[src/rtl/ram_access_ctrl_pkg.sv]
// Shared types and defaults for the RAM access controller: FSM state
// encoding, strobe selection and the timer width helper.
package ram_access_pkg;

    localparam int RAM_ADDR_W = 8;
    localparam int RAM_DATA_W = 16;

    // VSTROBE/VHOLD are only reached when the write-verify option is built in.
    typedef enum logic [2:0] {
        IDLE    = 3'd0,
        SETUP   = 3'd1,
        STROBE  = 3'd2,
        HOLD    = 3'd3,
        DONE    = 3'd4,
        VSTROBE = 3'd5,
        VHOLD   = 3'd6
    } state_t;

    // Which RAM strobe is asserted in the coming cycle.
    typedef enum logic [1:0] {
        STB_NONE = 2'd0,
        STB_WE   = 2'd1,
        STB_RE   = 2'd2
    } strobe_sel_t;

    // Down-counter width able to hold the longer of the two phase lengths.
    function automatic int timer_width(input int a, input int b);
        return $clog2((a > b) ? a : b) + 1;
    endfunction

endpackage

[src/rtl/ram_access_ctrl_timer.sv]
// access_timer: loadable down-counter with terminal-count flag. Loaded
// with (phase length - 1) on entry to a phase, so o_tc is high in the
// last cycle of that phase.
module access_timer #(
    parameter int W = 2
) (
    input  logic         i_clk,
    input  logic         i_rst,
    input  logic         i_load,
    input  logic [W-1:0] i_load_val,
    output logic         o_tc
);

    logic [W-1:0] r_cnt;

    // Count down to zero and park there until the next load.
    always_ff @(posedge i_clk or posedge i_rst) begin
        if (i_rst) begin
            r_cnt <= '0;
        end else if (i_load) begin
            r_cnt <= i_load_val;
        end else if (r_cnt != '0) begin
            r_cnt <= r_cnt - 1'b1;
        end
    end

    assign o_tc = (r_cnt == '0);

endmodule

[src/rtl/ram_access_ctrl.sv]
// ram_access_ctrl: valid/ready front end for a strobe-latched 256x16 RAM.
// Every mem_* and resp_* output is a flop loaded from the next-state
// decode, so strobe edges are glitch-free and address/data/cs are stable
// SETUP_CYC cycles before a strobe rises and one HOLD cycle after it falls.
// Optional build macro: RAM_ACCESS_CTRL_WR_VERIFY_EN adds a read-back of
// every write and flags a data mismatch on o_resp_err.
module ram_access_ctrl
    import ram_access_pkg::*;
#(
    parameter int ADDR_W     = RAM_ADDR_W,
    parameter int DATA_W     = RAM_DATA_W,
    parameter int SETUP_CYC  = 1,
    parameter int STROBE_CYC = 2
) (
    input  logic              i_clk,
    input  logic              i_rst,
    input  logic              i_req_valid,
    output logic              o_req_ready,
    input  logic              i_req_wr,
    input  logic [ADDR_W-1:0] i_req_addr,
    input  logic [DATA_W-1:0] i_req_wdata,
    output logic              o_resp_valid,
    output logic [DATA_W-1:0] o_resp_rdata,
    output logic              o_resp_err,
    output logic              o_mem_cs,
    output logic              o_mem_we,
    output logic              o_mem_re,
    output logic [ADDR_W-1:0] o_mem_addr,
    output logic [DATA_W-1:0] o_mem_data,
    input  logic [DATA_W-1:0] i_mem_q
);

    localparam int                 CNT_W     = timer_width(SETUP_CYC, STROBE_CYC);
    localparam logic [CNT_W-1:0]   SETUP_LD  = CNT_W'(SETUP_CYC - 1);
    localparam logic [CNT_W-1:0]   STROBE_LD = CNT_W'(STROBE_CYC - 1);

    state_t             r_state;
    state_t             w_next;
    strobe_sel_t        w_stb;
    logic               w_cs_next;
    logic               w_accept;
    logic               w_load;
    logic [CNT_W-1:0]   w_load_val;
    logic               w_tc;

    logic               r_wr;
    logic               r_mem_cs;
    logic               r_mem_we;
    logic               r_mem_re;
    logic [ADDR_W-1:0]  r_mem_addr;
    logic [DATA_W-1:0]  r_mem_data;
    logic [DATA_W-1:0]  r_resp_rdata;
    logic               r_resp_valid;

    assign w_accept    = (r_state == IDLE) && i_req_valid;
    assign o_req_ready = (r_state == IDLE);

    // Phase timer, reloaded on every state change.
    access_timer #(
        .W (CNT_W)
    ) u_timer (
        .i_clk      (i_clk),
        .i_rst      (i_rst),
        .i_load     (w_load),
        .i_load_val (w_load_val),
        .o_tc       (w_tc)
    );

    // State register.
    always_ff @(posedge i_clk or posedge i_rst) begin
        if (i_rst) begin
            r_state <= IDLE;
        end else begin
            r_state <= w_next;
        end
    end

    // Next-state, timer load and next-cycle strobe/cs decode.
    always_comb begin
        w_next     = r_state;
        w_stb      = STB_NONE;
        w_cs_next  = 1'b0;
        w_load     = 1'b0;
        w_load_val = '0;

        case (r_state)
            IDLE:    if (i_req_valid) w_next = SETUP;
            SETUP:   if (w_tc) w_next = STROBE;
            STROBE:  if (w_tc) w_next = HOLD;
`ifdef RAM_ACCESS_CTRL_WR_VERIFY_EN
            HOLD:    w_next = r_wr ? VSTROBE : DONE;
            VSTROBE: if (w_tc) w_next = VHOLD;
            VHOLD:   w_next = DONE;
`else
            HOLD:    w_next = DONE;
`endif
            DONE:    w_next = IDLE;
            default: w_next = IDLE;
        endcase

        w_load = (w_next != r_state);
        case (w_next)
            SETUP:           w_load_val = SETUP_LD;
            STROBE, VSTROBE: w_load_val = STROBE_LD;
            default:         w_load_val = '0;
        endcase

        // r_wr is already latched whenever STROBE is entered (from SETUP).
        case (w_next)
            STROBE:  w_stb = r_wr ? STB_WE : STB_RE;
            VSTROBE: w_stb = STB_RE;
            default: w_stb = STB_NONE;
        endcase

        w_cs_next = (w_next == SETUP) || (w_next == STROBE) || (w_next == HOLD) ||
                    (w_next == VSTROBE) || (w_next == VHOLD);
    end

    // RAM-side flops: strobes and cs follow the next state; address and data
    // are loaded only on acceptance so they never move during an access.
    always_ff @(posedge i_clk or posedge i_rst) begin
        if (i_rst) begin
            r_wr       <= 1'b0;
            r_mem_cs   <= 1'b0;
            r_mem_we   <= 1'b0;
            r_mem_re   <= 1'b0;
            r_mem_addr <= '0;
            r_mem_data <= '0;
        end else begin
            r_mem_cs <= w_cs_next;
            r_mem_we <= (w_stb == STB_WE);
            r_mem_re <= (w_stb == STB_RE);
            if (w_accept) begin
                r_wr       <= i_req_wr;
                r_mem_addr <= i_req_addr;
                r_mem_data <= i_req_wdata;
            end
        end
    end

    // Response flops: read data is taken at the end of HOLD, and the
    // completion pulse is registered out of DONE.
    always_ff @(posedge i_clk or posedge i_rst) begin
        if (i_rst) begin
            r_resp_rdata <= '0;
            r_resp_valid <= 1'b0;
        end else begin
            r_resp_valid <= (r_state == DONE);
            if ((r_state == HOLD) && !r_wr) begin
                r_resp_rdata <= i_mem_q;
            end
        end
    end

`ifdef RAM_ACCESS_CTRL_WR_VERIFY_EN
    logic r_vfail;
    logic r_resp_err;

    // Verify read-back: compare in VHOLD, report alongside the completion pulse.
    always_ff @(posedge i_clk or posedge i_rst) begin
        if (i_rst) begin
            r_vfail    <= 1'b0;
            r_resp_err <= 1'b0;
        end else begin
            if (w_accept) begin
                r_vfail <= 1'b0;
            end else if (r_state == VHOLD) begin
                r_vfail <= (i_mem_q != r_mem_data);
            end
            r_resp_err <= (r_state == DONE) && r_vfail;
        end
    end

    assign o_resp_err = r_resp_err;
`else
    assign o_resp_err = 1'b0;
`endif

    assign o_mem_cs     = r_mem_cs;
    assign o_mem_we     = r_mem_we;
    assign o_mem_re     = r_mem_re;
    assign o_mem_addr   = r_mem_addr;
    assign o_mem_data   = r_mem_data;
    assign o_resp_rdata = r_resp_rdata;
    assign o_resp_valid = r_resp_valid;

endmodule

[config.mk]
export PLATFORM = ihp-sg13g2
export DESIGN_NAME = ram_access_ctrl
export DESIGN_NICKNAME = d
export VERILOG_FILES = /design/src/rtl/ram_access_ctrl_pkg.sv /design/src/rtl/ram_access_ctrl_timer.sv /design/src/rtl/ram_access_ctrl.sv
export SDC_FILE = /design/constraint.sdc
export NUM_CORES = 1
export LEC_CHECK = 0
export ABC_AREA = 1
export BUFFER_PORTS_ARGS = -buffer_cell sg13g2_buf_2
export CORE_UTILIZATION = 52
export DETAILED_ROUTE_END_ITERATION = 8
export HOLD_SLACK_MARGIN = 0.15
export PLACE_DENSITY = 0.95
export RECOVER_POWER = 25
export SYNTH_ARGS = -nofsm -noshare
export SYNTH_HDL_FRONTEND = slang
export SYNTH_SLANG_ARGS = --single-unit
[constraint.sdc]
create_clock -name i_clk -period 4.1 [get_ports i_clk]
set_clock_uncertainty 0.15 [all_clocks]
set_input_delay 0.82 -clock i_clk [delete_from_list [all_inputs] [get_ports i_clk]]
set_output_delay 0.82 -clock i_clk [all_outputs]
set_load 0.03 [all_outputs]
After elaboration in Yosys (flattened, before gate mapping)

Cells that the tools add are included.

Output and inout bits: 46
Bits of input ports: 44
Register bits after elaboration: 50

Reductions and logical operators: 12
Eq/ne operators: 12
Muxes and demuxes: 9
Add/subtract/negate cells: 1

Operators with widths:

| kind                                             | count |
|---|---|
| == test 3 x 2 -> 1 bit, second input constant    | 4 |
| case mux 3 bit (4 select lines)                  | 1 |
| == test 3 bit, second input constant             | 3 |
| two-way mux 3 bit                                | 3 |
| == test 3 x 1 -> 1 bit, second input constant    | 2 |
| two-way mux 2 bit                                | 3 |
| logical OR 1 bit                                 | 4 |
| case mux 2 bit (2 select lines)                  | 1 |
| nonzero test 2 bit                               | 2 |
| zero test 3 bit                                  | 1 |
| != test 3 bit                                    | 1 |
| == test 2 x 1 -> 1 bit, second input constant    | 1 |
| == test 2 bit, second input constant             | 1 |
| logical AND 1 bit                                | 2 |
| zero test 2 bit                                  | 1 |
| OR reduction 2 bit                               | 1 |
| subtractor 2 x 1 -> 2 bit, second input constant | 1 |
| zero test 1 bit                                  | 1 |
| two-way mux 1 bit                                | 1 |

Longest topological paths before layout

Gate-level depths: netlist of run 1.

Depth in word-level cells: 8
Gate-level depth with buffers: 7
Depth with buffers taken out: 7

By module

Synthesis of run 1 repeated with hierarchy kept, for this count alone.

Cells, all modules: 136
Area, all modules: 3601.5 um^2

Modules (own cells, without submodules):

| module          | cells each | area an instance (um^2) | times used |
|---|---|---|---|
| ram_access_ctrl | 124        | 3427.4                  | 1 |
| access_timer    | 12         | 174.2                   | 1 |

Least setup slack after synthesis of run 1

No wires, ideal clock.

Path type: register to output
From: register r_state[0]
To: output o_req_ready
Path slack: 2569 ps
Data arrival time: 561 ps
Required time: 3130 ps
Cell stages (with the launch flop): 2
Buffers on the path: 0
Cell sequence: dfrbpq_1 > nor3_1

Longest elaborated chain between the ends: 1

RTL lines:

| item                   | RTL line              | source |
|---|---|---|
| start, declared        | ram_access_ctrl.sv:37 | `state_t r_state;` |
| start signal, assigned | ram_access_ctrl.sv:74 | `r_state <= w_next;` |
| zero test 3 bit        | ram_access_ctrl.sv:56 | `assign o_req_ready = (r_state == IDLE);` |
| end, declared          | ram_access_ctrl.sv:18 | `output logic o_req_ready,` |

No other way between the ends.

==> results of run 1 <==
## cells in the mapped netlist, drive strengths merged
library cell | count | share of area
a21oi | 3 | 0.0076
nand3 | 6 | 0.015
nor2b | 1 | 0.0025
nor2 | 5 | 0.010
and3 | 1 | 0.0035
nor4 | 1 | 0.0030
nand2 | 5 | 0.011
dfrbpq | 50 | 0.68
buf | 5 | 0.028
inv | 7 | 0.016
nor3 | 4 | 0.012
mux2 | 40 | 0.21
tielo | 1 | 0.0020
## kinds of logic after synthesis
logic type      synth area share
other cells              0.00202
flops                      0.683
compound gates           0.00759
simple gates              0.0577
buf+inv                   0.0440
mux                        0.205
## critical path, delay by kind of cell
family / cells / cell delay, ps
buffers and inverters: 6 / 990
## per-stage QoR
step	area [sq um]	setup WS (ps)	hold slack, ps	total power, uW
finish	4550	2190	157	1890
global route	4550	2110	171	1980
CTS	4580	2170	153	1920
detailed placement	4380	1940	106	1720
global placement	4380	2040	100	1710
floorplan	3590	2050	87.1	1500
## layer usage
| metal | GRT usage | vias up | wire length [um] |
|---|---|---|---|
| Metal1 | - | 708 | - |
| Metal2 | 0.164 | 555 | 3460 |
| Metal3 | 0.114 | 3 | 3240 |
| Metal4 | 0 | 0 | 25 |
| Metal5 | 0 | - | 0 |
## where the power goes
part | internal (uW) | total [uW] | switching [uW]
sequential | 975 | 1050 | 76.7
clock | 85.1 | 184 | 99.2
combinational | 289 | 654 | 365
total | 1350 | 1890 | 541
## timing repair
action / 4_1_cts / 5_1_grt
endpoints found under the hold margin: 2 / 0
setup endpoints to repair: 0 / 0
hold buffers: 2 / 0
## area by class of cell
| type | count | area share |
|---|---|---|
| Multi-Input combinational cell | 66 | 0.211 |
| Sequential cell | 50 | 0.538 |
| Timing Repair Buffer | 104 | 0.204 |
| Clock buffer | 9 | 0.0287 |
| Tie cell | 1 | 0.00159 |
| Inverter | 7 | 0.00956 |
| Clock inverter | 6 | 0.00717 |
## registers in the layout (all words and copies together), names as in the netlist
name,count
o_mem_data,16
o_resp_rdata,16
o_mem_addr,8
r_state,3
u_timer.r_cnt,2
o_mem_cs,1
o_mem_re,1
o_mem_we,1
o_resp_valid,1
r_wr,1
## worst max path at each step
stage	start	end	slack [ps]	cells past startpoint
after floorplan	i_rst	o_mem_addr[0]	2050	1
after global placement	i_rst	o_mem_data[9]	2040	6
after detailed placement	i_rst	o_mem_data[9]	1940	6
after CTS	i_rst	o_mem_data[3]	2170	6
after global routing	i_rst	o_mem_data[5]	2110	6
final	i_rst	o_mem_data[9]	2190	6
==> results.py, run 1 <==
metrics = {
    "detailed_routing": {
        "dr.first_iter.drc_count": 44,
        "antenna_left": 0,
        "vias": 1266,
        "via_per_inst": 5.21,
        "drt-pass1-iter-count": 4,
        "wl_per_cell_um": 27.7,
        "drc": 0,
        "totalWireLength_um": 6730,
    },
    "sta": {
        "drv_fanout": 0,
        "setup_viol": 0,
        "period_share": 0.467,
        "tightest_slew_ps": 225,
        "timing.final.hold_violations": 0,
        "slew_viol_final": 0,
        "max_freq_mhz": 523,
        "fin_setup_tns_ps": 0,
        "fin_crit_ps": 1910,
        "max_slew_margin": 0.910,
        "grt_setup_unrepaired": "no",
    },
    "power_and_ir_drop": {
        "power_density_mw_per_mm2": 415,
        "ir_worst_vdd_uv": 2550,
        "p_leak_uw": 0.159,
    },
    "finish": {
        "diodes": 0,
        "fill_cells": 295,
        "seq_area_sq_mm": 0.00245,
        "fin_nets": 283,
        "stdcell_count": 243,
        "area_growth_pct": 27.0,
        "multi_input_comb_area_sq_um": 960,
        "layout_common_cells": "87 x buf_2, 50 x dfrbpq_1, 34 x mux2_1",
        "drive_gt1_frac": 0.424,
        "utilization": 0.695,
        "final_common_cell": "buf_2",
    },
    "worst_hold_path": {
        "min-delay-start": "u_timer.r_cnt[1]",
        "min_delay_worst_endpoint": "u_timer.r_cnt[1]",
        "hold_class": "flop to flop",
        "holdPathStages": 2,
    },
    "grt": {
        "grt_pass1_vias": 1461,
        "grtUsageTotal": 0.0681,
        "grt_pass1_wl_um": 10300,
        "overflow": 0,
        "antenna_found_initial": 0,
        "grt_max_degree": 9,
    },
    "clock_network": {
        "cts-root-buf": "buf_4",
        "clkTransAtPathRegs_ps": 40,
        "cts_buffer_depth": 2,
        "cts_setup_buffers": 0,
        "clk_latency_ps": 220,
        "cts_buffers": 9,
        "h-tree-depth": 3,
        "tritoncts": "done",
        "clock_sinks": 50,
        "cts_resized": 0,
    },
    "synth": {
        "synth_cells": 129,
        "ys_ff_latch": 50,
        "seq_area_frac_synth": 0.683,
        "syn_avg_cell_area_sq_um": 27.8,
        "yosysWarnings": 1,
        "syn-cell-area_sq_mm": 0.00359,
        "synthDistinctLibCells": 19,
        "syn_nets": 173,
    },
    "critical_path": {
        "path_cells": "buf_1 > inv_1 > buf_1 > buf_1 > buf_1 > buf_1",
        "rr_worst_depth": 5,
        "r2r-start": "r_state[0]",
        "cp-end-kind": "asynchronous set/reset pin",
        "cp_max_fo": 8,
        "startpoint_type": "input pin",
        "crit_top_cell": "buf_1",
        "crit_type": "input pin to asynchronous set/reset pin",
        "r2r-end": "o_mem_data[13]",
        "cp.required_ps": 4000,
        "r2r_slack_ps": 2680,
        "critPathMaxStageDelay_ps": 240,
        "arrival_ps": 1810,
        "slowest_stage": "buf_1",
    },
    "floorplan": {
        "ios": 90,
        "taps": 0,
        "core-area_sq_mm": 0.00655,
        "initial_core_util": 0.547,
        "rows": 21,
        "fp.dieW_um": 118,
        "dieArea_sq_mm": 0.0139,
        "dieHeight_um": 118,
    },
    "flow_run": {
        "cap_violations": 0,
    },
    "placement": {
        "gp_congestion": 0.548,
        "dpl.cell_count": 226,
        "portBuffers": 88,
        "dp_hpwl_um": 5560,
    },
    "outcome": {
        "status": "completed",
    },
}
(Power assumes the default switching activity.)
==> run 2: changes to the inputs <==
Settings changed: CORE_UTILIZATION 52 to 48, PLACE_DENSITY 0.95 to 0.9.
Clock period 4.1 ns to 1.89 ns, I/O delays scaled along.
==> run 2 against run 1 <==
Effect of this change:
- register-to-register slack got worse by 2200 ps
- routed wire length decreased by 0.80%
- die area increased by 5.8%
- clock power increased by 120%
- cell area increased by 0.24%
- clock-buffer cell count unchanged
- global-route usage decreased by 0.53 points
- first-iteration DRC count increased to 2.6 times the previous value
- hold slack improved by 11 ps
- sequential power increased by 120%
- core utilization decreased by 5.6 points
- non-clock buffer count unchanged
- critical path type is now flop to flop
- largest power group unchanged
==> results.py, run 2 (synthesis results as in run 1) <==
metrics = {
    "outcome": {
        "status": "completed",
    },
    "detailed_routing": {
        "routed-wl-metal4_um": 94,
        "dr_wl_metal3_um": 3200,
        "via_per_inst": 5.41,
        "wl_per_cell_um": 27.5,
        "vias": 1314,
        "dr.first_iter.drc_count": 116,
        "drt-pass1-iter-count": 4,
        "totalWireLength_um": 6670,
        "drc": 0,
        "drt-metal2-wl_um": 3380,
        "antenna_left": 0,
    },
    "critical_path": {
        "cp.required_ps": 1850,
        "crit_type": "flop to flop",
        "critical-path-top-delay-family": "simple AND/OR/NAND/NOR gates",
        "crit_buf_inv": 1,
        "path_cells": "nor2_1 > nand3_1 > buf_1 > mux2_1",
        "critPathMaxStageDelay_ps": 320,
        "cp-end-kind": "flop",
        "slowest_stage": "nand3_1",
        "r2r_slack_ps": 500,
        "r2r-start": "r_state[2]",
        "cp-startpoint": "r_state[2]",
        "arrival_ps": 1350,
        "cp_max_fo": 8,
        "rr_worst_depth": 4,
        "r2r-end": "o_mem_addr[3]",
        "startpoint_type": "flop",
    },
    "sta": {
        "grt_setup_unrepaired": "no",
        "hold_slack_ps": 169,
        "fin_crit_ps": 1390,
        "worst_slack_ps": 499,
        "timing.final.hold_violations": 0,
        "max_freq_mhz": 719,
        "period_share": 0.736,
        "fin_setup_tns_ps": 0,
        "drv_fanout": 0,
        "max_slew_margin": 0.864,
        "setup_viol": 0,
        "slew_viol_final": 0,
        "tightest_slew_ps": 341,
    },
    "worst_hold_path": {
        "min-delay-start": "o_mem_addr[7]",
        "min_delay_worst_endpoint": "o_mem_addr[7]",
        "holdPathStages": 1,
        "hold_class": "flop to flop",
    },
    "grt": {
        "grt_pass1_vias": 1467,
        "grt_max_degree": 9,
        "grt_pass1_wl_um": 10000,
        "grtUsageTotal": 0.0628,
        "overflow": 0,
        "antenna_found_initial": 0,
    },
    "floorplan": {
        "dieArea_sq_mm": 0.0147,
        "ios": 90,
        "taps": 0,
        "rows": 22,
        "core-area_sq_mm": 0.00715,
        "dieHeight_um": 121,
        "fp.dieW_um": 121,
        "initial_core_util": 0.502,
    },
    "clock_network": {
        "h-tree-depth": 3,
        "tritoncts": "done",
        "clk_latency_ps": 230,
        "cts_buffer_depth": 2,
        "cts_resized": 0,
        "clkTransAtPathRegs_ps": 50,
        "cts-root-buf": "buf_4",
        "clock_sinks": 50,
        "cts_buffers": 9,
    },
    "power_and_ir_drop": {
        "seq_power_share": 0.556,
        "p_int_uw": 2930,
        "ir_worst_vdd_uv": 6640,
        "p_leak_uw": 0.194,
        "power_density_mw_per_mm2": 900,
        "power_uw": 4110,
        "power_frac_comb": 0.346,
        "swShare": 0.288,
        "clkPwrFrac": 0.098,
        "power_switching_uw": 1180,
    },
    "finish": {
        "fin_nets": 283,
        "area_growth_pct": 27.3,
        "diodes": 0,
        "final_common_cell": "buf_2",
        "utilization": 0.639,
        "drive_gt1_frac": 0.428,
        "layout_common_cells": "88 x buf_2, 50 x dfrbpq_1, 34 x mux2_1",
    },
    "placement": {
        "portBuffers": 88,
        "dp_hpwl_um": 5480,
        "dp_worst_setup_slack_ps": 455,
        "gp_congestion": 0.530,
    },
    "flow_run": {
        "cap_violations": 0,
    },
}
==> run 2: cell count changes in the layout (fill, tap and decap cells not counted) <==
cell and delta:
buf_1 -2, buf_2 +1, dlygate4sd3_1 +1
==> run 2: routing by layer <==
layer,part of all wire,global-route usage
Metal2,0.51,0.155
Metal3,0.48,0.102
Metal5,0.00045,0
Metal4,0.014,0
==> run 2: power by group through the flow <==
stage | registers, uW | logic (uW) | clock network [uW]
floorplan | 2700 | 552 | 0
global placement | 2300 | 1390 | 0
detailed placement | 2310 | 1430 | 0
CTS | 2300 | 1450 | 414
global route | 2330 | 1510 | 449
finish | 2280 | 1420 | 403
==> run 2: area by class of cell <==
type / count / area [sq um]
clock inverter: 6 / 32.7
timing repair buffer: 104 / 942
clock buffer: 9 / 131
tie: 1 / 7.26
sequential: 50 / 2450
fill: 349 / 2580
inverter: 7 / 43.5
multi-input combinational: 66 / 960
==> run 2: per-stage QoR <==
stage | cell area (sq um) | std cells
after detailed placement | 4380 | 225
after floorplan | 3590 | 129
after CTS | 4590 | 243
final | 4570 | 243
after global placement | 4380 | 225
after global routing | 4570 | 243
==> run 2: worst max-delay path by stage <==
stage / endpoint / slack (ps) / cells past startpoint
after global routing: u_timer.r_cnt[0] / 370 / 6
final: o_mem_addr[3] / 500 / 4
after global placement: o_mem_addr[4] / 470 / 4
after CTS: o_mem_addr[3] / 480 / 4
after floorplan: o_mem_addr[0] / 280 / 1
after detailed placement: o_mem_addr[3] / 460 / 4
==> run 2: what timing repair did <==
action                                 4_1_cts  5_1_grt
setup buffers                                0        0
hold buffers                                 3        0
endpoints found under the hold margin        2        0
==> run 3: changes to the inputs <==
Settings changed: ABC_AREA 1 to 0, CORE_UTILIZATION 48 to 43, PLACE_DENSITY 0.9 to 0.85.
Clock period 1.89 ns to 1.1 ns, I/O delays scaled along.
==> run 3 against run 2 <==
Effect of this change:
- global-route usage rose by 1.2 points
- critical endpoint is now o_mem_data[15]
- final cell count rose by 20%
- critical path depth rose by 1
- clock-buffer cell count is the same
==> results.py, run 3 <==
metrics = {
    "synth": {
        "syn_avg_cell_area_sq_um": 28.1,
        "synth_top_cell_area_share": 0.680,
        "syn-cell-area_sq_mm": 0.00360,
        "synthDistinctLibCells": 19,
        "synth_area_leader_cell": "dfrbpq_1",
        "synth_most_common_cell": "dfrbpq_1",
        "seq_area_frac_synth": 0.680,
        "synth_top_flop_cell": "dfrbpq_1",
        "netlist_top_cells_count": "50 x dfrbpq_1, 43 x mux2_1, 5 x nor3_1",
        "ys_ff_latch": 50,
        "synth_cells": 128,
        "syn_nets": 172,
        "yosysWarnings": 1,
        "ys_top_cells_by_area": "dfrbpq_1 68%, mux2_1 22%, buf_8 2.6%",
    },
    "floorplan": {
        "dieHeight_um": 127,
        "rows": 23,
        "dieArea_sq_mm": 0.0160,
        "ios": 90,
        "core-area_sq_mm": 0.00793,
        "initial_core_util": 0.454,
        "taps": 0,
        "fp.dieW_um": 127,
    },
    "detailed_routing": {
        "drt-metal2-wl_um": 4530,
        "wl_per_cell_um": 29.2,
        "dr.first_iter.drc_count": 88,
        "dr_wl_metal3_um": 3810,
        "vias": 1529,
        "totalWireLength_um": 8530,
        "antenna_left": 0,
        "via_per_inst": 5.24,
        "routed-wl-metal4_um": 194,
        "drt-pass1-iter-count": 4,
        "drc": 0,
        "topRoutingLayerUsed": "Metal5",
    },
    "critical_path": {
        "cp-end-kind": "flop",
        "startpoint_type": "flop",
        "r2r-start": "r_state[1]",
        "rr_worst_depth": 5,
        "cp_max_fo": 5,
        "r2r_slack_ps": 0.5,
        "cp.required_ps": 1060,
        "arrival_ps": 1060,
        "r2r-end": "o_mem_data[15]",
        "crit_type": "flop to flop",
    },
    "sta": {
        "worst_slack_ps": 0.460,
        "period_share": 1.00,
        "fin_crit_ps": 1100,
        "slew_viol_final": 0,
        "grt_setup_unrepaired": "yes",
        "timing.final.hold_violations": 0,
        "max_slew_margin": 0.938,
        "max_freq_mhz": 909,
        "tightest_slew_ps": 156,
        "setup_viol": 0,
        "drv_fanout": 0,
    },
    "clock_network": {
        "cts_buffers": 9,
        "cts_buffer_depth": 2,
        "clk_latency_ps": 230,
        "h-tree-depth": 3,
        "cts-root-buf": "buf_4",
        "clkTransAtPathRegs_ps": 50,
        "tritoncts": "done",
        "clock_sinks": 50,
    },
    "placement": {
        "portBuffers": 88,
        "placed_area_sq_mm": 0.00452,
        "dpl.cell_count": 231,
        "gp_congestion": 0.550,
        "dp_worst_setup_slack_ps": 22.7,
        "dp_hpwl_um": 5690,
    },
    "grt": {
        "grt_pass1_vias": 1700,
        "grt_max_degree": 9,
        "overflow": 0,
        "grtUsageTotal": 0.0752,
        "grt_pass1_wl_um": 12800,
        "antenna_found_initial": 0,
    },
    "finish": {
        "final_common_cell": "buf_2",
        "stdcell_count": 292,
        "drive_gt1_frac": 0.356,
        "area_growth_pct": 51.6,
        "layout_common_cells": "78 x buf_2, 47 x dfrbpq_1, 44 x dlygate4sd3_1",
        "diodes": 0,
        "finalInstanceArea_sq_mm": 0.00546,
        "fin_nets": 332,
    },
    "flow_run": {
        "cap_violations": 0,
    },
    "power_and_ir_drop": {
        "p_leak_uw": 0.208,
        "power_density_mw_per_mm2": 1380,
        "ir_worst_vdd_uv": 5730,
        "power_uw": 7540,
    },
    "worst_hold_path": {
        "min-delay-start": "r_wr",
        "hold_class": "flop to flop",
        "min_delay_worst_endpoint": "o_mem_we",
        "holdPathStages": 2,
    },
    "outcome": {
        "status": "completed",
    },
}
## run 3: cell types whose count changed after synthesis, moves of 2 or more
cell / before / now
inv_1: 5 / 3
nor3_1: 3 / 5
buf_4: 0 / 2
nand3_1: 6 / 1
nand2_1: 4 / 1
nand2b_1: 0 / 4
mux2_1: 34 / 43
mux2_2: 6 / 0
## run 3: layer usage
layer | GRT usage | vias up
Metal1 | - | 805
Metal2 | 0.189 | 696
Metal3 | 0.117 | 26
Metal4 | 0.00386 | 2
Metal5 | 0 | -
## run 3: metrics by stage
step,hold WS (ps),util,TNS [ps]
2_1_floorplan,99.4,-,0
3_3_place_gp,125,0.570,0
3_5_place_dp,131,0.570,0
4_1_cts,156,0.692,-11.8
5_1_grt,176,0.689,-525
6_report,155,0.689,0
## run 3: layout make-up
cell class	count	area (sq um)
repair buffers	156	1810
multi-input cells	67	1010
clock buffers	9	131
inverters	3	18.1
tie cells	1	7.26
clock inverters	6	32.7
flip-flops and latches	50	2450
fillers	349	2470
## run 3: kinds of logic (layout without fill, tap and decap cells)
family                 Yosys count  after routing  share of synthesized area
buffers and inverters           10            174                     0.0408
multiplexers                    43             43                      0.217
flip-flops                      50             50                      0.680
AND/OR/NAND/NOR                 21             21                     0.0529
AO/OA/AOI/OAI                    3              3                    0.00756
other                            1              1                    0.00202
## run 3: power breakdown
part | internal (uW) | switching [uW] | total (uW)
Sequential | 3670 | 307 | 3980
Combinational | 1370 | 1480 | 2850
Clock | 318 | 395 | 713
## run 3: critical path, cell delays in order (launching register included)
cell and delay, ps:
dfrbpq_2 200, nor2_1 90, nand3_1 120, buf_1 160, buf_4 130, mux2_1 130
## run 3: how the worst max path moves through the flow
stage / to / cells past startpoint / from
4_1_cts: o_req_ready / 3 / r_state[0]
5_1_grt: o_req_ready / 3 / r_state[2]
6_report: o_mem_data[15] / 5 / r_state[1]
3_3_place_gp: o_mem_data[3] / 5 / i_req_valid
3_5_place_dp: o_mem_data[10] / 5 / i_req_valid
2_1_floorplan: o_mem_addr[0] / 1 / i_rst
## run 3: what timing repair did
action,CTS,global route
endpoints found under the setup margin,1,9
pin swaps,1,0
setup buffers,2,0
resized for setup,11,2
hold buffers,44,0
hold endpoints to repair,47,0
